<file path="src/rtl/seq_pkg.sv">
// Shared definitions for the 1010 pattern generator and its matching detectors.
package seq_pkg;

  localparam int unsigned DEF_PAT_W = 4;
  localparam logic [DEF_PAT_W-1:0] DEF_PATTERN = 4'b1010;
  localparam int unsigned DEF_OVL_LEN = 2;
  localparam int unsigned DEF_CNT_W = 8;

  typedef enum logic [1:0] {
    IDLE   = 2'd0,
    FIRST  = 2'd1,
    REPEAT = 2'd2,
    DONE   = 2'd3
  } state_t;

endpackage

</file>
<file path="src/rtl/seq_gen_ctr.sv">
// Bit pointer and repetition counter for the pattern generator.
// The pointer holds the pattern index currently on the serial output. bit_c is
// the pattern bit at the index the pointer will hold after this cycle's command.
module seq_gen_ctr
  import seq_pkg::*;
#(
  parameter int unsigned PAT_W = DEF_PAT_W,
  parameter logic [PAT_W-1:0] PATTERN = DEF_PATTERN,
  parameter int unsigned OVL_LEN = DEF_OVL_LEN,
  parameter int unsigned CNT_W = DEF_CNT_W
) (
  input  logic             clk,
  input  logic             rst,
  input  logic             load,
  input  logic             step,
  input  logic [CNT_W-1:0] count,
  input  logic             ovl,
  output logic             last_bit,
  output logic             last_rep,
  output logic             bit_c
);

  localparam int unsigned PTR_W = $clog2(PAT_W);
  localparam logic [PTR_W-1:0] PTR_LAST = PTR_W'(PAT_W - 1);
  localparam logic [PTR_W-1:0] PTR_OVL = PTR_W'(OVL_LEN);

  logic [PTR_W-1:0] ptr;
  logic [PTR_W-1:0] ptr_d;
  logic [CNT_W-1:0] rem;
  logic [CNT_W-1:0] rem_d;
  logic             ovl_q;
  logic             ovl_d;

  // Next pointer/counter: load on burst start, advance on each unstalled bit.
  always_comb begin
    ptr_d = ptr;
    rem_d = rem;
    ovl_d = ovl_q;
    if (load) begin
      ptr_d = '0;
      rem_d = (count != '0) ? count - CNT_W'(1) : '0;
      ovl_d = ovl;
    end else if (step) begin
      if (last_bit) begin
        ptr_d = ovl_q ? PTR_OVL : '0;
        if (rem != '0) begin
          rem_d = rem - CNT_W'(1);
        end
      end else begin
        ptr_d = ptr + PTR_W'(1);
      end
    end
  end

  assign bit_c = PATTERN[PTR_LAST - ptr_d];

  // Counter registers plus registered end-of-pattern / end-of-burst flags.
  always_ff @(posedge clk or negedge rst) begin
    if (!rst) begin
      ptr      <= '0;
      rem      <= '0;
      ovl_q    <= 1'b0;
      last_bit <= 1'b0;
      last_rep <= 1'b1;
    end else begin
      ptr      <= ptr_d;
      rem      <= rem_d;
      ovl_q    <= ovl_d;
      last_bit <= (ptr_d == PTR_LAST);
      last_rep <= (rem_d == '0);
    end
  end

endmodule

</file>
<file path="src/rtl/seq_gen_1010.sv">
// Serial pattern transmitter: bursts of repeated (optionally overlapping)
// pattern occurrences, MSB first, with an expected-detection strobe timed like
// a Moore detector's output.
module seq_gen_1010
  import seq_pkg::*;
#(
  parameter int unsigned PAT_W = DEF_PAT_W,
  parameter logic [PAT_W-1:0] PATTERN = DEF_PATTERN,
  parameter int unsigned OVL_LEN = DEF_OVL_LEN,
  parameter int unsigned CNT_W = DEF_CNT_W
) (
  input  logic             clk,
  input  logic             rst,
  input  logic             start,
  input  logic [CNT_W-1:0] count,
  input  logic             ovl,
  input  logic             stall,
  output logic             x,
  output logic             x_valid,
  output logic             busy,
  output logic             done,
  output logic             det_exp
);

  state_t state;
  state_t state_d;
  logic   x_d;
  logic   x_valid_d;
  logic   busy_d;
  logic   done_d;
  logic   det_d;
  logic   ld_c;
  logic   step_c;
  logic   last_bit;
  logic   last_rep;
  logic   bit_c;

  seq_gen_ctr #(
    .PAT_W  (PAT_W),
    .PATTERN(PATTERN),
    .OVL_LEN(OVL_LEN),
    .CNT_W  (CNT_W)
  ) u_ctr (
    .clk     (clk),
    .rst     (rst),
    .load    (ld_c),
    .step    (step_c),
    .count   (count),
    .ovl     (ovl),
    .last_bit(last_bit),
    .last_rep(last_rep),
    .bit_c   (bit_c)
  );

  // Next state and next output values.
  always_comb begin
    state_d   = state;
    x_d       = x;
    x_valid_d = 1'b0;
    busy_d    = busy;
    done_d    = 1'b0;
    det_d     = 1'b0;
    ld_c      = 1'b0;
    step_c    = 1'b0;
    case (state)
      IDLE: begin
        x_d    = 1'b0;
        busy_d = 1'b0;
        if (start) begin
          busy_d = 1'b1;
          if (count != '0) begin
            ld_c      = 1'b1;
            state_d   = FIRST;
            x_d       = bit_c;
            x_valid_d = 1'b1;
          end else begin
            state_d = DONE;
            done_d  = 1'b1;
          end
        end
      end
      FIRST, REPEAT: begin
        // Strobe follows the valid cycle that carried an occurrence's last bit.
        det_d = x_valid && last_bit;
        if (stall) begin
          x_valid_d = 1'b0;
        end else if (last_bit && last_rep) begin
          state_d = DONE;
          x_d     = 1'b0;
          busy_d  = 1'b0;
          done_d  = 1'b1;
        end else begin
          step_c    = 1'b1;
          x_d       = bit_c;
          x_valid_d = 1'b1;
          if (last_bit) begin
            state_d = REPEAT;
          end
        end
      end
      DONE: begin
        state_d = IDLE;
        x_d     = 1'b0;
        busy_d  = 1'b0;
      end
      default: begin
        state_d = IDLE;
        x_d     = 1'b0;
        busy_d  = 1'b0;
      end
    endcase
  end

  // State and output registers.
  always_ff @(posedge clk or negedge rst) begin
    if (!rst) begin
      state   <= IDLE;
      x       <= 1'b0;
      x_valid <= 1'b0;
      busy    <= 1'b0;
      done    <= 1'b0;
      det_exp <= 1'b0;
    end else begin
      state   <= state_d;
      x       <= x_d;
      x_valid <= x_valid_d;
      busy    <= busy_d;
      done    <= done_d;
      det_exp <= det_d;
    end
  end

endmodule

</file>
<file path="config.mk">
export PLATFORM = ihp-sg13g2
export DESIGN_NAME = seq_gen_1010
export DESIGN_NICKNAME = d
export VERILOG_FILES = /design/src/rtl/seq_pkg.sv /design/src/rtl/seq_gen_ctr.sv /design/src/rtl/seq_gen_1010.sv
export SDC_FILE = /design/constraint.sdc
export NUM_CORES = 1
export LEC_CHECK = 0
export BUFFER_PORTS_ARGS = -buffer_cell sg13g2_buf_4
export CAP_MARGIN = 25
export CORE_ASPECT_RATIO = 0.7
export CORE_UTILIZATION = 25
export DETAILED_ROUTE_END_ITERATION = 16
export GPL_TIMING_DRIVEN = 0
export PLACE_DENSITY = 0.41
export SYNTH_ARGS = -nofsm -noshare
export SYNTH_HDL_FRONTEND = slang
export SYNTH_HIERARCHICAL = 1
export SYNTH_SLANG_ARGS = --single-unit
</file>
<file path="constraint.sdc">
create_clock -name clk -period 1.6 [get_ports clk]
set_clock_uncertainty 0.2 [all_clocks]
set_input_delay 0.16 -clock clk [delete_from_list [all_inputs] [get_ports clk]]
set_output_delay 0.16 -clock clk [all_outputs]
set_load 0.02 [all_outputs]
</file>
<file path="ihp-sg13g2_excerpts/config.mk">
# Some lines of ihp-sg13g2/config.mk
# A value set with ?= is a default, which the design's own settings replace.
export DONT_USE_CELLS += \
sg13g2_lgcp_1 \
sg13g2_sighold \
sg13g2_slgcp_1 \
sg13g2_dfrbp_2
export IO_PLACER_V ?= Metal2
export IO_PLACER_H ?= Metal3
export MIN_ROUTING_LAYER    ?= Metal2
export MAX_ROUTING_LAYER    ?= Metal5
</file>
<file path="ihp-sg13g2_excerpts/tech.lef">
# Some lines of ihp-sg13g2/lef/sg13g2_tech.lef
LAYER Metal2
  TYPE ROUTING ;
  DIRECTION VERTICAL ;
  PITCH 0.48 ;
  WIDTH 0.20 ;
END Metal2
LAYER Metal3
  TYPE ROUTING ;
  DIRECTION HORIZONTAL ;
  PITCH 0.42 ;
  WIDTH 0.20 ;
END Metal3
LAYER Metal4
  TYPE ROUTING ;
  DIRECTION VERTICAL ;
  PITCH 0.48 ;
  WIDTH 0.20 ;
END Metal4
LAYER Metal5
  TYPE ROUTING ;
  DIRECTION HORIZONTAL ;
  PITCH 0.42 ;
  WIDTH 0.20 ;
END Metal5
# Some lines of ihp-sg13g2/lef/sg13g2_stdcell.lef
SITE CoreSite
  CLASS CORE ;
  SIZE 0.48 BY 3.78 ;
END CoreSite
</file>
<file path="ihp-sg13g2_excerpts/setRC.tcl">
# Some lines of ihp-sg13g2/setRC.tcl
# Resistance in kohm and capacitance in pF, per um of wire. Final timing uses extracted values instead.
set_layer_rc -layer Metal2 -resistance 2.53519E-03 -capacitance 1.69121E-04
set_layer_rc -layer Metal3 -resistance 1.54329E-03 -capacitance 1.82832E-04
set_layer_rc -layer Metal4 -resistance 6.31424E-04 -capacitance 1.66454E-04
set_layer_rc -layer Metal5 -resistance 6.84051E-04 -capacitance 8.57431E-05
set_wire_rc -signal -resistance 2.07259E-03 -capacitance 1.73072E-04
set_wire_rc -clock -resistance 2.48603E-03 -capacitance 1.44812E-04
</file>
<file path="ihp-sg13g2_excerpts/cells.lib">
/* Parts of the Liberty data used for synthesis and timing (excerpt, values as in the source).
   Cells: for some kinds of gate, the type with the most total area after synthesis (run 1). It also
   covers part of the worst setup path after synthesis (run 1). Delay tables are given for some arcs
   of that path, cut to the rows and columns near its slews and loads. Where several tables fit an
   arc's edges, the slowest sets its delay; tables that set no delay on this path are left out.
   Other cells, attributes and tables are omitted. */
/* ihp-sg13g2/lib/sg13g2_stdcell_typ_1p20V_25C.lib */
library (sg13g2_stdcell_typ_1p20V_25C) {
  delay_model : table_lookup;
  capacitive_load_unit (1,pf);
  leakage_power_unit : "1pW";
  time_unit : "1ns";
  voltage_unit : "1V";
  nom_temperature : 25;
  nom_voltage : 1.2;
  operating_conditions (sg13g2_stdcell_typ_1p20V_25C) {
    process : 1;
    temperature : 25;
    voltage : 1.2;
  }
  lu_table_template (TIMING_DELAY_7x7ds1) {
    variable_1 : input_net_transition;
    variable_2 : total_output_net_capacitance;
  }
  cell (sg13g2_buf_4) {
    area : 14.5152;
    pin (X) {
      direction : "output";
      function : "A";
      max_capacitance : 1.2;
      timing () {
        related_pin : "A";
        timing_sense : positive_unate;
        timing_type : combinational;
        cell_fall (TIMING_DELAY_7x7ds1) {
          index_1 ("0.0186, 0.0966");
          index_2 ("0.001, 0.0936");
          values ( \
            "0.0624446, 0.126646", \
            "0.0998451, 0.165055" \
          );
        }
      }
    }
    pin (A) {
      direction : "input";
      capacitance : 0.00370215;
      rise_capacitance : 0.0038592;
      fall_capacitance : 0.00354511;
    }
  }
  cell (sg13g2_dfrbpq_1) {
    area : 48.9888;
    cell_leakage_power : 510.516;
    pin (Q) {
      direction : "output";
      function : "IQ";
      max_capacitance : 0.3;
      timing () {
        related_pin : "CLK";
        timing_sense : non_unate;
        timing_type : rising_edge;
        cell_rise (TIMING_DELAY_7x7ds1) {
          index_1 ("0.0186, 0.0966");
          index_2 ("0.001, 0.0234");
          values ( \
            "0.156312, 0.221556", \
            "0.193883, 0.259702" \
          );
        }
      }
    }
    pin (CLK) {
      direction : "input";
      capacitance : 0.00276968;
      rise_capacitance : 0.00296935;
      fall_capacitance : 0.00253673;
    }
    pin (D) {
      direction : "input";
      capacitance : 0.00141962;
      rise_capacitance : 0.00140953;
      fall_capacitance : 0.00142972;
    }
    pin (RESET_B) {
      direction : "input";
      capacitance : 0.00508666;
      rise_capacitance : 0.00509659;
      fall_capacitance : 0.00507838;
    }
    ff (IQ,IQN) {
      clear : "RESET_B'";
      clocked_on : "CLK";
      next_state : "D";
    }
  }
  cell (sg13g2_mux2_1) {
    area : 18.144;
    cell_leakage_power : 246.339;
    pin (X) {
      direction : "output";
      function : "(!S*A0)+(S*A1)";
      max_capacitance : 0.3;
    }
    pin (A0) {
      direction : "input";
      capacitance : 0.00278055;
      rise_capacitance : 0.00282301;
      fall_capacitance : 0.00273808;
    }
    pin (A1) {
      direction : "input";
      capacitance : 0.00288461;
      rise_capacitance : 0.0029269;
      fall_capacitance : 0.00284232;
    }
    pin (S) {
      direction : "input";
      capacitance : 0.00505031;
      rise_capacitance : 0.00509659;
      fall_capacitance : 0.00500403;
    }
  }
  cell (sg13g2_mux2_2) {
    area : 19.9584;
    pin (X) {
      direction : "output";
      function : "(!S*A0)+(S*A1)";
      max_capacitance : 0.6;
      timing () {
        related_pin : "S";
        timing_sense : negative_unate;
        timing_type : combinational;
        when : "(A0 * !A1)";
        cell_fall (TIMING_DELAY_7x7ds1) {
          index_1 ("0.0966, 0.174");
          index_2 ("0.001, 0.0468, 0.078");
          values ( \
            "0.193317, 0.272163, 0.310003", \
            "0.214624, 0.293276, 0.331283" \
          );
        }
      }
    }
    pin (A0) {
      direction : "input";
      capacitance : 0.00277208;
      rise_capacitance : 0.00281155;
      fall_capacitance : 0.0027326;
    }
    pin (A1) {
      direction : "input";
      capacitance : 0.00287527;
      rise_capacitance : 0.00291488;
      fall_capacitance : 0.00283566;
    }
    pin (S) {
      direction : "input";
      capacitance : 0.00504218;
      rise_capacitance : 0.0050886;
      fall_capacitance : 0.00499575;
    }
  }
  cell (sg13g2_nand2b_1) {
    area : 9.072;
    cell_leakage_power : 128.618;
    pin (Y) {
      direction : "output";
      function : "!(!A_N*B)";
      max_capacitance : 0.3;
    }
    pin (A_N) {
      direction : "input";
      capacitance : 0.00224218;
      rise_capacitance : 0.0022721;
      fall_capacitance : 0.00221226;
    }
    pin (B) {
      direction : "input";
      capacitance : 0.00302537;
      rise_capacitance : 0.00314371;
      fall_capacitance : 0.00290704;
    }
  }
  cell (sg13g2_nand2b_2) {
    area : 14.5152;
    pin (Y) {
      direction : "output";
      function : "!(!A_N*B)";
      max_capacitance : 0.6;
      timing () {
        related_pin : "B";
        timing_sense : negative_unate;
        timing_type : combinational;
        cell_fall (TIMING_DELAY_7x7ds1) {
          index_1 ("0.0966, 0.174");
          index_2 ("0.001, 0.0468");
          values ( \
            "0.0485484, 0.170376", \
            "0.0602434, 0.206255" \
          );
        }
      }
    }
    pin (A_N) {
      direction : "input";
      capacitance : 0.00219968;
      rise_capacitance : 0.00223209;
      fall_capacitance : 0.00216728;
    }
    pin (B) {
      direction : "input";
      capacitance : 0.00561566;
      rise_capacitance : 0.00570838;
      fall_capacitance : 0.00552294;
    }
  }
  cell (sg13g2_nor2_1) {
    area : 7.2576;
    cell_leakage_power : 82.9235;
    pin (Y) {
      direction : "output";
      function : "!(A+B)";
      max_capacitance : 0.3;
    }
    pin (A) {
      direction : "input";
      capacitance : 0.00304068;
      rise_capacitance : 0.00301218;
      fall_capacitance : 0.00306918;
    }
    pin (B) {
      direction : "input";
      capacitance : 0.00291906;
      rise_capacitance : 0.00299277;
      fall_capacitance : 0.00284534;
    }
  }
  cell (sg13g2_nor2b_2) {
    area : 12.7008;
    pin (Y) {
      direction : "output";
      function : "!(A+!B_N)";
      max_capacitance : 0.6;
      timing () {
        related_pin : "A";
        timing_sense : negative_unate;
        timing_type : combinational;
        cell_rise (TIMING_DELAY_7x7ds1) {
          index_1 ("0.0186, 0.0966");
          index_2 ("0.001, 0.0468, 0.078");
          values ( \
            "0.0307219, 0.166918, 0.257092", \
            "0.0513053, 0.202243, 0.292557" \
          );
        }
      }
    }
    pin (A) {
      direction : "input";
      capacitance : 0.00567165;
      rise_capacitance : 0.00582798;
      fall_capacitance : 0.00551533;
    }
    pin (B_N) {
      direction : "input";
      capacitance : 0.00268047;
      rise_capacitance : 0.00272502;
      fall_capacitance : 0.00263592;
    }
  }
  cell (sg13g2_o21ai_1) {
    area : 9.072;
    cell_leakage_power : 126.64;
    pin (Y) {
      direction : "output";
      function : "!((A1+A2)*B1)";
      max_capacitance : 0.3;
    }
    pin (A1) {
      direction : "input";
      capacitance : 0.00337155;
      rise_capacitance : 0.00346418;
      fall_capacitance : 0.00327892;
    }
    pin (A2) {
      direction : "input";
      capacitance : 0.0033406;
      rise_capacitance : 0.00352754;
      fall_capacitance : 0.00315366;
    }
    pin (B1) {
      direction : "input";
      capacitance : 0.00320963;
      rise_capacitance : 0.00329962;
      fall_capacitance : 0.00311964;
    }
  }
  cell (sg13g2_xor2_1) {
    area : 14.5152;
    pin (X) {
      direction : "output";
      function : "(A^B)";
      max_capacitance : 0.3;
      timing () {
        related_pin : "A";
        timing_sense : positive_unate;
        timing_type : combinational;
        when : "!B";
        cell_rise (TIMING_DELAY_7x7ds1) {
          index_1 ("0.0186, 0.0966");
          index_2 ("0.001, 0.0234");
          values ( \
            "0.0718354, 0.20564", \
            "0.108702, 0.241829" \
          );
        }
      }
    }
    pin (A) {
      direction : "input";
      capacitance : 0.00574527;
      rise_capacitance : 0.00581365;
      fall_capacitance : 0.00567688;
    }
    pin (B) {
      direction : "input";
      capacitance : 0.00513561;
      rise_capacitance : 0.00521677;
      fall_capacitance : 0.00505445;
    }
  }
}
</file>
## Word-level counts from Yosys, hierarchy flattened

Cells that the tools add are included.

- Register bits after elaboration: 20
- Bits in latches: 0
- Bits in writable memories: 0
- Memory bits (read-only): 0
- Bits of input ports: 13
- Output and inout port bits: 5
- Logic and storage cells: 72
- Memories kept: 0

- Add/subtract/negate cells: 4
- Multipliers: 0
- Div/mod/pow operators: 0
- $lt $le $gt $ge: 1
- Equality and inequality tests: 8
- Shift-type cells: 0
- Muxes and demuxes: 39
- Bitwise gates (word level): 0
- Reductions and logical operators: 9

Operator list:

| kind | number |
|---|---|
| 8-bit two-way mux | 5 |
| 1-bit two-way mux | 19 |
| 2-bit two-way mux | 9 |
| 8-bit nonzero test | 2 |
| 8-bit by 1-bit subtractor with 8-bit output (second input constant) | 2 |
| 8-bit zero test | 1 |
| 2-bit equality test (second input constant) | 3 |
| 2-bit inequality test (second input constant) | 3 |
| 1-bit one-hot mux with 3 select lines | 2 |
| 2-bit one-hot mux with 3 select lines | 1 |
| 1-bit one-hot mux with 2 select lines | 2 |
| 2-bit by 3-bit less-than comparator with 1-bit output (second input constant) | 1 |
| 3-bit by 2-bit inequality test with 1-bit output (second input constant) | 1 |
| 3-bit AND reduction | 1 |
| 2-bit by 1-bit adder with 2-bit output (second input constant) | 1 |
| 1-bit binary-select mux with 2-bit select | 1 |
| 2-bit by 1-bit equality test with 1-bit output (second input constant) | 1 |
| 1-bit logical AND | 2 |
| 2-bit zero test | 1 |
| 2-bit AND reduction | 1 |
| 2-bit OR reduction | 1 |
| 2-bit subtractor (first input constant) | 1 |

## Longest topological paths before layout

Gate-level depths: netlist (run 1).

- Word-level depth: 12
- Mapped depth: 10
- Mapped depth without buffers: 8

## Cells and area by module

Netlist (run 1), hierarchy kept.

Modules (own cells, without submodules):

| module | times used | cells an instance | area each (µm²) | sequential area each (µm²) |
|---|---|---|---|---|
| seq_gen_ctr | 1 | 107 | 1598.4 | 636.9 |
| seq_gen_1010 | 1 | 43 | 698.5 | 342.9 |

## Worst setup path after synthesis (run 1)

Ideal clock, no wire load.

- Kind: flip-flop to flip-flop
- Start point: register state[0]
- End point: register u_ctr.last_rep
- Library setup time: 134 ps
- Data arrival time: 1397 ps
- Required time: 1266 ps
- Path slack: -131 ps
- Cell stages (with the launch flop): 11
- Buffers on the path: 2
- Period minus slack after synthesis: 1731 ps
- Path through: dfrbpq_1 > buf_8 > xor2_1 > nand2b_2 > nor2b_2 > nand3b_1 > buf_4 > nor4_1 > mux2_2 > nor4_2 > nand4_1

- Word-level cells in the longest chain between the ends: 6
- Elaborated cells between the ends (all ways): 9
- Classes of those cells: 2 x eq/ne; 4 x mux; 3 x reduce/logical

Ends and longest elaborated chain:

| what | RTL line | RTL |
|---|---|---|
| start: declaration | seq_gen_1010.sv:25 | `state_t state;` |
| start signal: assignment | seq_gen_1010.sv:124 | `state <= state_d;` |
| 2-bit by 1-bit equality test with 1-bit output or 2-bit equality test (tied branches) | seq_gen_1010.sv:65 | `case (state)` |
| 2-bit OR reduction * | seq_gen_1010.sv:65 |  |
| 1-bit two-way mux * | seq_gen_1010.sv:65 |  |
| via step_c | seq_gen_1010.sv:33 | `logic step_c;` |
| 8-bit two-way mux * | seq_gen_ctr.sv:43 | `end else if (step) begin` |
| 8-bit two-way mux * | seq_gen_ctr.sv:39 | `if (load) begin` |
| 8-bit zero test * | seq_gen_ctr.sv:70 | `last_rep <= (rem_d == '0);` |
| end signal: assignment | seq_gen_ctr.sv:70 |  |
| end: declaration | seq_gen_ctr.sv:19 | `output logic last_rep,` |

Mark *: on every way through the listed nets, which the timed path passes. The rest lies on a longest branch.
A chain may end at the register's enable or synchronous reset.

## Final worst setup path (run 1)

- Start point: register state[1]
- End point: register u_ctr.last_rep

Same word-level chain as after synthesis.

## Cells and area after synthesis (run 1), for the excerpt's cell types

Cells by type:

| cell | number | total area (µm²) |
|---|---|---|
| dfrbpq_1 | 20 | 979.8 |
| nand2b_1 | 13 | 117.9 |
| o21ai_1 | 13 | 117.9 |
| mux2_1 | 5 | 90.7 |
| nor2_1 | 12 | 87.1 |
| xor2_1 | 3 | 43.5 |
| buf_4 | 2 | 29.0 |
| mux2_2 | 1 | 20.0 |
| nand2b_2 | 1 | 14.5 |
| nor2b_2 | 1 | 12.7 |
| other types (21) | 79 | 783.7 |
| all cells | 150 | 2296.9 |

## Slew, load and delay along the worst setup path after synthesis (run 1)

Ideal clock, no wire load.

- Kind: flip-flop to flip-flop
- Launch clock arrival: 0.0000 ns

Arc by arc:

| cell | pins | edge in and out | input transition (ns) | fanout | load capacitance (pF) | cell delay (ns) | output arrival (ns) |
|---|---|---|---|---|---|---|---|
| dfrbpq_1 | CLK to Q | rise to rise | 0.0000 | 1 | 0.0087 | 0.1698 | 0.1698 |
| buf_8 | A to X | rise to rise | 0.0467 | 9 | 0.0281 | 0.0802 | 0.2499 |
| xor2_1 | A to X | rise to rise | 0.0287 | 5 | 0.0178 | 0.1768 | 0.4267 |
| nand2b_2 | B to Y | rise to fall | 0.1734 | 2 | 0.0087 | 0.0846 | 0.5113 |
| nor2b_2 | A to Y | fall to rise | 0.0637 | 6 | 0.0198 | 0.1020 | 0.6133 |
| nand3b_1 | C to Y | rise to fall | 0.1040 | 1 | 0.0036 | 0.1030 | 0.7163 |
| buf_4 | A to X | fall to fall | 0.0669 | 7 | 0.0247 | 0.1022 | 0.8185 |
| nor4_1 | D to Y | fall to rise | 0.0350 | 1 | 0.0051 | 0.1256 | 0.9442 |
| mux2_2 | S to X | rise to fall | 0.1490 | 2 | 0.0083 | 0.2203 | 1.1644 |
| nor4_2 | A to Y | fall to rise | 0.0448 | 1 | 0.0031 | 0.1324 | 1.2968 |
| nand4_1 | B to Y | rise to fall | 0.0956 | 1 | 0.0014 | 0.1003 | 1.3972 |

- Data arrival time: 1.3972 ns
- Required time: 1.2663 ns
- Path slack: -0.1309 ns

==> qor.csv, run 1 <==
metric,value,unit
status,"complete, but fails checks",
failed_checks,negative setup slack,
yosys_warnings,4,
num_antenna_cells,0,
io_buffers,17,
root_buffer,buf_4,
min_path_type,in -> reg,
syn_to_final_growth,35.6,%
avgSynthCellArea,15.3,sq um
drc,0,
ant_nets,0,
crit_required,1.44,ns
register_area,983,sq um
setup_viol,9,
core,0.00864,sq mm
yosys-top-cells-count,"dfrbpq_1, nand2b_1, o21ai_1",
yosys_register_bits,20,
htreeDepth,2,
ys.flop_type,dfrbpq_1,
synth_nets,163,
cap_viol_max_count,0,
cts.sinks,20,
ctsLongestPathBuffers,2,
synth_area_leader_cell,dfrbpq_1,
nets,239,
cp.arrival,1.66,ns
dpl.hpwl,3.49,mm
min_period,1.82,ns
p_per_area,732,mW/mm^2
post-route-period-util,114,%
gp_congestion,0.492,
seq_area_frac_synth,42.7,%
wire_per_inst,22.6,um
drv_fanout,0,
ys_types,31,
slew_headroom,89.6,%
synth_area_leaders,"dfrbpq_1, nand2b_1, o21ai_1, mux2_1, nand2_1",
worstSetupStartpointType,flop,
syn_inst,150,
ios,18,
grtUsageTotal,4.20,%
grt_setup_unrepaired,true,
grt_start_max_net_pins,9,
crit_path_end_kind,flop,
tritoncts,built,
final_util,36.1,%
die_height,115,um
clock_latency,0.19,ns
clk_pin_slew,0.04,ns
wl_metal3,2.44,mm
drive_above_1_share,24.1,%
grt_pass1_wl,8.25,mm
multiInputGateArea,0.00126,sq mm
hold_viol_final,0,
synth_top_area_share,42.7,%
wl_metal4,118,um
vias,1313,
worst_pin_slew,0.261,ns
ir_worst_vdd,0.00540,V
antenna_found_initial,0,
p_leak,0.358,uW
synth.most_common_cell,dfrbpq_1,
max_freq,0.551,GHz
timing.final.ws_setup,-0.216,ns
numCtsBuffers,5,
grt_pass1_vias,1396,
drt-pass1-iter-count,4,
rows,20,
nFillCells,576,
post_dp_cell_area,0.00260,sq mm
n_tap_cell,0,
drtIter0Drc,38,
dieArea,0.0172,sq mm
critPathMaxFanout,7,
die_w,150,um
stdcell_area,0.00312,sq mm
slew_viol_final,0,
vias_per_cell,5.86,
holdWs,0.0240,ns
grt_overflow,0,
initial_core_util,26.6,%
synth_area,0.00230,sq mm
wirelength_metal2,2.52,mm
path_class,reg -> reg,
totalWireLength,5.07,mm
## metrics by stage
step | TNS [ns] | instances | power (uW) | worst slack [ns]
6_report | -0.930 | 224 | 2280 | -0.216
4_1_cts | -0.284 | 218 | 2220 | -0.115
2_1_floorplan | -0.0480 | 150 | 1570 | -0.0480
3_5_place_dp | -3.15 | 173 | 1780 | -0.500
5_1_grt | -1.68 | 224 | 2440 | -0.316
3_3_place_gp | -1.37 | 167 | 1760 | -0.330
## flip-flops by register name, summed over array words and instances, names as in the netlist
name / cells
u_ctr/last_bit: 1
det_exp: 1
u_ctr/last_rep: 1
u_ctr/rem: 8
state: 2
x: 1
busy: 1
u_ctr/ptr: 2
done: 1
x_valid: 1
u_ctr/ovl_q: 1
## per-layer routing
| metal | share of wire (%) | track usage [%] |
|---|---|---|
| Metal5 | 0 | 0 |
| Metal2 | 50 | 9.74 |
| Metal4 | 2.3 | 0.231 |
| Metal3 | 48 | 7.09 |
## area by class of cell
class | instances | area share (%)
clock buffers | 5 | 2.33
multi-input cells | 117 | 40.3
flip-flops and latches | 20 | 31.6
inverters | 10 | 1.81
plain buffers | 2 | 0.932
repair buffers | 70 | 23.1
## cells by family after synthesis
group                  synth area share, %
multiplexers                          4.82
buffers and inverters                 4.66
AND/OR/NAND/NOR                       31.7
flip-flops                            42.7
XOR/XNOR                              3.79
AO/OA/AOI/OAI                         12.4
## placed cells by master, fill, tap and decap left out, types with 4 or more instances in the layout
| cell | instances |
|---|---|
| buf_1 | 36 |
| buf_4 | 25 |
| dfrbpq_1 | 18 |
| o21ai_1 | 13 |
| nand2b_1 | 12 |
| nor2_1 | 11 |
| nand2_1 | 10 |
| buf_2 | 10 |
| inv_1 | 9 |
| nor3_1 | 6 |
| nand3_1 | 5 |
| dlygate4sd3_1 | 5 |
| mux2_1 | 5 |
| nor4_1 | 4 |
| a21oi_1 | 4 |
| or2_1 | 4 |
| a21o_1 | 4 |
## final timing paths
check                      startpoint        endpoint  slack, ns  depth (start not counted)
setup / recovery             state[1]  u_ctr/last_rep      -0.22                         11
hold / removal               count[6]    u_ctr/rem[6]       0.02                          3
setup reg to reg             state[1]  u_ctr/last_rep      -0.22                         11
hold reg to reg               x_valid         det_exp       0.09                          1
max in group asynchronous         rst  u_ctr/last_rep       0.72                          3
min in group asynchronous         rst    u_ctr/rem[5]       0.16                          2
## power breakdown
group | switching [uW] | total (uW) | internal [uW]
registers | 126 | 1080 | 959
logic | 442 | 968 | 526
clock network | 112 | 227 | 115
total | 680 | 2280 | 1600
## timing repair
item / CTS / global route
hold buffers: 5 / 0
endpoints found under the hold margin: 5 / 0
setup endpoints to repair: 11 / 11
setup buffers: 39 / 19
resized for setup: 10 / 15
pin swaps: 6 / 11
## worst max-delay path, stage by stage, from the launching register on
cell and delay, ns:
dfrbpq_2 0.22, xor2_1 0.18, nand2b_2 0.09, buf_1 0.09, nor2b_2 0.07, nand3b_1 0.10
buf_4 0.10, buf_1 0.08, nand2b_2 0.13, mux2_1 0.16, o21ai_1 0.10, nand4_1 0.15
Power figures use the tool's default switching activity.
==> run 2, diff against run 1 <==
--- a/config.mk
+++ b/config.mk
@@ -16,3 +16,4 @@
 export SYNTH_HDL_FRONTEND = slang
 export SYNTH_HIERARCHICAL = 1
 export SYNTH_SLANG_ARGS = --single-unit
+export TNS_END_PERCENT = 10
==> run 2 against run 1 <==
The run still ends with negative setup slack unresolved. Sequential share of layout area fell by 0.13 points. Via count fell by 0.84%. Core utilization rose by 0.15 points. Non-clock buffer count rose by 2. Routed wire length rose by 1.4%. Cell count rose by 0.89%. Critical path type unchanged. Largest power group unchanged.
==> qor.csv, run 2 (synthesis results as in run 1) <==
metric,value,unit
status,"complete, but fails checks",
failed_checks,negative setup slack,
die_height,115,um
drc,0,
ctsLongestPathBuffers,2,
min_path_type,in -> reg,
initial_core_util,26.6,%
grt_start_max_net_pins,9,
drv_fanout,0,
path_cells,xor2_1 -> nand2b_2 -> nor2b_2 -> nand3b_1 -> buf_4 -> buf_1 -> nand2b_2 -> mux2_1 -> o21ai_1 -> nand4_1,
numCtsBuffers,5,
ir_worst_vdd,0.00838,V
holdWs,0.0273,ns
largest_register,u_ctr/rem,
syn_to_final_growth,36.2,%
num_antenna_cells,0,
gp_congestion,0.492,
dpl.hpwl,3.49,mm
p_per_area,746,mW/mm^2
dieArea,0.0172,sq mm
clk_pin_slew,0.04,ns
highest_layer,Metal4,
cap_viol_max_count,0,
min_period,1.71,ns
critical-path-max-stage-delay,0.21,ns
crit_top_cell,nand2b_2,
wire_per_inst,22.8,um
worstSetupStartpointType,flop,
antenna_found_initial,0,
wl_metal4,74,um
wl_metal3,2.41,mm
drtIter0Drc,67,
switching_share,29.5,%
critPathMaxFanout,5,
n_tap_cell,0,
largest_register_ffs,8,
totalWireLength,5.14,mm
seq_power_share,46.4,%
io_buffers,17,
timing.final.ws_setup,-0.109,ns
final_common_cell,buf_1,
vias_per_cell,5.76,
grtUsageTotal,4.23,%
rows,20,
clock_latency,0.19,ns
hold_viol_final,0,
worst_pin_slew,0.261,ns
nets,241,
slowest_stage,dfrbpq_2,
wirelength_metal2,2.66,mm
grt_overflow,0,
path_class,reg -> reg,
grt_setup_unrepaired,true,
vias,1302,
cts.sinks,20,
p_leak,0.358,uW
p_int,1640,uW
tritoncts,built,
cp.arrival,1.55,ns
setup_viol,5,
drive_above_1_share,22.1,%
max_freq,0.585,GHz
drt-pass1-iter-count,4,
slew_headroom,89.6,%
die_w,150,um
switchingPower,689,uW
comb_power_share,44.0,%
grt_pass1_wl,8.29,mm
crit_required,1.44,ns
ios,18,
htreeDepth,2,
post-route-period-util,107,%
largest_registers,"u_ctr/rem x8, state x2, u_ctr/ptr x2",
core,0.00864,sq mm
ant_nets,0,
clkPwrFrac,9.7,%
root_buffer,buf_4,
grt_pass1_vias,1396,
slew_viol_final,0,
final_cell_mix,"buf_1, buf_4, dfrbpq_1",
final_util,36.2,%
crit_path_end_kind,flop,
[run 2: changes by cell type in the layout (fill, tap and decap cells not counted), sizes merged]
cell,delta
buf,+2
[run 2: path summary, 6_finish.rpt]
path                       startpoint              to  slack, ns  cells past startpoint
setup / recovery             state[0]  u_ctr/last_rep      -0.11                     10
min in group asynchronous         rst    u_ctr/rem[5]       0.16                      2
max in group asynchronous         rst  u_ctr/last_rep       0.72                      3
hold / removal               count[6]    u_ctr/rem[6]       0.03                      3
setup reg to reg             state[0]  u_ctr/last_rep      -0.11                     10
hold reg to reg               x_valid         det_exp       0.09                      1
[run 2: worst max-delay path: cells and delay by family, from the launching register on]
kind	cells	cell delay, ns
mux	1	0.16
xor+xnor	1	0.16
buf+inv	2	0.19
compound gates	1	0.10
simple gates	5	0.54
flops	1	0.21
[run 2: repair_timing]
| item | 4_1_cts | 5_1_grt |
|---|---|---|
| hold endpoints to repair | 5 | 0 |
| hold buffers | 5 | 0 |
| pin swaps | 8 | 8 |
| endpoints found under the setup margin | 11 | 12 |
| gates resized for setup | 11 | 12 |
| cloned | 0 | 0 |
| setup buffers | 39 | 13 |
[run 2: routing by layer]
layer | up-vias | GRT usage (%)
Metal2 | 593 | 9.87
Metal3 | 14 | 6.99
Metal4 | 0 | 0.334
Metal1 | 695 | -
Metal5 | - | 0
[run 2: area by class of cell]
class | count | area (sq um)
sequential | 20 | 983
timing repair buffer | 72 | 744
buffer | 2 | 29.0
fill | 574 | 5510
multi-input combinational | 117 | 1240
inverter | 10 | 56.2
clock buffer | 5 | 72.6
[run 2: power groups by stage]
stage | combinational (uW) | clock [uW] | sequential [uW]
2_1_floorplan | 488 | 0 | 1080
3_3_place_gp | 668 | 0 | 1090
3_5_place_dp | 698 | 0 | 1080
4_1_cts | 932 | 232 | 1080
5_1_grt | 1130 | 254 | 1100
6_report | 1030 | 225 | 1080
[run 2: per-stage QoR]
| step | std cells | total power [uW] | setup TNS [ns] | worst slack (ns) | instance area [sq um] |
|---|---|---|---|---|---|
| 2_1_floorplan | 150 | 1570 | -0.0480 | -0.0480 | 2310 |
| 3_3_place_gp | 167 | 1760 | -1.37 | -0.330 | 2560 |
| 3_5_place_dp | 173 | 1780 | -3.15 | -0.500 | 2600 |
| 4_1_cts | 220 | 2250 | -0.354 | -0.115 | 3050 |
| 5_1_grt | 226 | 2480 | -0.879 | -0.212 | 3130 |
| 6_report | 226 | 2330 | -0.293 | -0.109 | 3130 |
==> run 3, diff against run 2 <==
--- a/config.mk
+++ b/config.mk
@@ -7,11 +7,13 @@
 export LEC_CHECK = 0
 export BUFFER_PORTS_ARGS = -buffer_cell sg13g2_buf_4
 export CAP_MARGIN = 25
+export CELL_PAD_IN_SITES_DETAIL_PLACEMENT = 1
+export CELL_PAD_IN_SITES_GLOBAL_PLACEMENT = 1
 export CORE_ASPECT_RATIO = 0.7
 export CORE_UTILIZATION = 25
 export DETAILED_ROUTE_END_ITERATION = 16
 export GPL_TIMING_DRIVEN = 0
-export PLACE_DENSITY = 0.41
+export PLACE_DENSITY = 0.5
 export SYNTH_ARGS = -nofsm -noshare
 export SYNTH_HDL_FRONTEND = slang
 export SYNTH_HIERARCHICAL = 1
==> constraint.sdc (replaced) <==
create_clock -name clk -period 1.6 [get_ports clk]
set_clock_uncertainty 0.2 [all_clocks]
set_input_delay 0.16 -clock clk [delete_from_list [all_inputs] [get_ports clk]]
set_output_delay 0.16 -clock clk [all_outputs]
set_load 0.05 [all_outputs]
==> run 3 against run 2 <==
Sequential share of layout area up 0.73 points. Worst setup slack worse by 0.077 ns. Critical endpoint is now u_ctr/rem[0]. Cell count down 1.8%. Non-clock buffer count down 4. Total power up 0.59%. The run still ends with negative setup slack unresolved. Global-route usage up 0.34 points. Combinational power about the same. Fmax down 4.3%. Sequential power about the same. Routed wire length up 8.4%. Worst hold slack worse by 0.025 ns.
==> qor.csv, run 3 (synthesis results as in run 1) <==
metric,value,unit
status,"complete, but fails checks",
failed_checks,negative setup slack,
slowest_stage,dfrbpq_2,
largest_register_ffs,8,
slew_headroom,89.1,%
path_class,reg -> reg,
largest_registers,"u_ctr/rem x8, state x2, u_ctr/ptr x2",
numCtsBuffers,5,
dpl.hpwl,3.80,mm
ant_nets,0,
grt_pass1_vias,1377,
root_buffer,buf_4,
initial_core_util,26.6,%
max_freq,0.560,GHz
grt_setup_unrepaired,true,
crit_top_cell,buf_1,
cp.arrival,1.66,ns
worstSetupStartpointType,flop,
slew_viol_final,0,
reg2regPathDepth,12,
tritoncts,built,
drtIter0Drc,70,
timing.final.ws_setup,-0.185,ns
die_height,115,um
stdcell_area,0.00306,sq mm
hold_viol_final,0,
clk_pin_slew,0.05,ns
final_cells,222,
p_leak,0.340,uW
largest_register,u_ctr/rem,
final_cell_mix,"buf_1, buf_4, dfrbpq_1",
die_w,150,um
min_to,u_ctr/rem[2],
nets,237,
htreeDepth,2,
n_tap_cell,0,
post-place-ws,-0.548,ns
hold_start,count[2],
grtUsageTotal,4.57,%
ctsLongestPathBuffers,2,
drv_fanout,0,
cts.sinks,20,
ir_worst_vdd,0.00910,V
drive_above_1_share,19.4,%
post_dp_cell_area,0.00260,sq mm
totalWireLength,5.57,mm
gp_congestion,0.502,
antenna_found_initial,0,
grt_pass1_wl,8.83,mm
io_buffers,17,
critical-path-max-stage-delay,0.21,ns
dieArea,0.0172,sq mm
drc,0,
dp_cells,173,
worst_pin_slew,0.274,ns
power,2350,uW
vias,1308,
min_path_type,in -> reg,
wire_per_inst,25.1,um
num_antenna_cells,0,
final_common_cell,buf_1,
crit_path_end_kind,flop,
rows,20,
post-route-period-util,112,%
drt-pass1-iter-count,4,
nFillCells,647,
cap_viol_max_count,0,
regToRegSetupSlack,-0.19,ns
path_cells,xor2_1 -> nand2b_2 -> buf_1 -> nor2b_2 -> nand3b_1 -> buf_4 -> nor3_2 -> a221oi_1 -> buf_1 -> buf_1 -> buf_1 -> or2_1,
grt_start_max_net_pins,9,
vias_per_cell,5.89,
ios,18,
syn_to_final_growth,33.1,%
crit_required,1.48,ns
critPathMaxFanout,5,
min_period,1.79,ns
min_path_cells,3,
r2r_start,state[0],
timing.rr.end,u_ctr/rem[0],
holdWs,0.00207,ns
setup_viol,9,
grt_overflow,0,
core,0.00864,sq mm
clock_latency,0.19,ns
p_per_area,768,mW/mm^2
==> run 3: repair_timing <==
action                     4_1_cts  5_1_grt
gates resized for setup          8        6
pin swaps                       10        8
setup buffers                   37       10
hold endpoints to repair         4        0
hold buffers                     4        0
setup endpoints to repair       11       12
==> run 3: worst max path at each step <==
| stage | from | to | slack, ns | depth (start not counted) |
|---|---|---|---|---|
| final | state[0] | u_ctr/rem[0] | -0.19 | 12 |
| after detailed placement | state[0] | u_ctr/last_rep | -0.55 | 11 |
| after floorplan | state[0] | u_ctr/last_rep | -0.05 | 10 |
| after CTS | state[0] | u_ctr/last_rep | -0.16 | 10 |
| after global placement | state[1] | u_ctr/last_rep | -0.34 | 9 |
| after global routing | state[0] | u_ctr/last_rep | -0.34 | 10 |
==> run 3: cell type report <==
class,count,area (sq um),share of cell area [%]
timing repair buffer,68,675,22.1
clock buffer,5,72.6,2.37
inverter,10,56.2,1.84
multi-input combinational,117,1240,40.6
sequential,20,983,32.2
buffer,2,29.0,0.950
==> run 3: metrics by stage <==
stage / util (%) / setup TNS (ns)
after floorplan: - / -0.0480
after global placement: 29.6 / -1.43
after detailed placement: 30.1 / -3.71
after CTS: 34.8 / -0.650
after global routing: 35.4 / -2.39
final: 35.4 / -0.893
==> run 3: where the power goes <==
part / total, uW / switching [uW] / internal (uW)
logic: 1040 / 511 / 526
registers: 1080 / 119 / 958
clock network: 234 / 118 / 115
total: 2350 / 748 / 1600
==> run 3: critical path: cells and delay by family (launching register included) <==
family / cells / cell delay, ns
XOR/XNOR: 1 / 0.20
AO/OA/AOI/OAI: 1 / 0.15
flip-flops: 1 / 0.21
AND/OR/NAND/NOR: 5 / 0.49
buffers and inverters: 5 / 0.42
==> run 3: layer usage <==
metal | up-vias | track usage (%) | wire, um
Metal1 | 683 | - | -
Metal3 | 26 | 7.13 | 2480
Metal5 | - | 0 | 0
Metal2 | 599 | 11.6 | 2900
Metal4 | 0 | 0 | 190
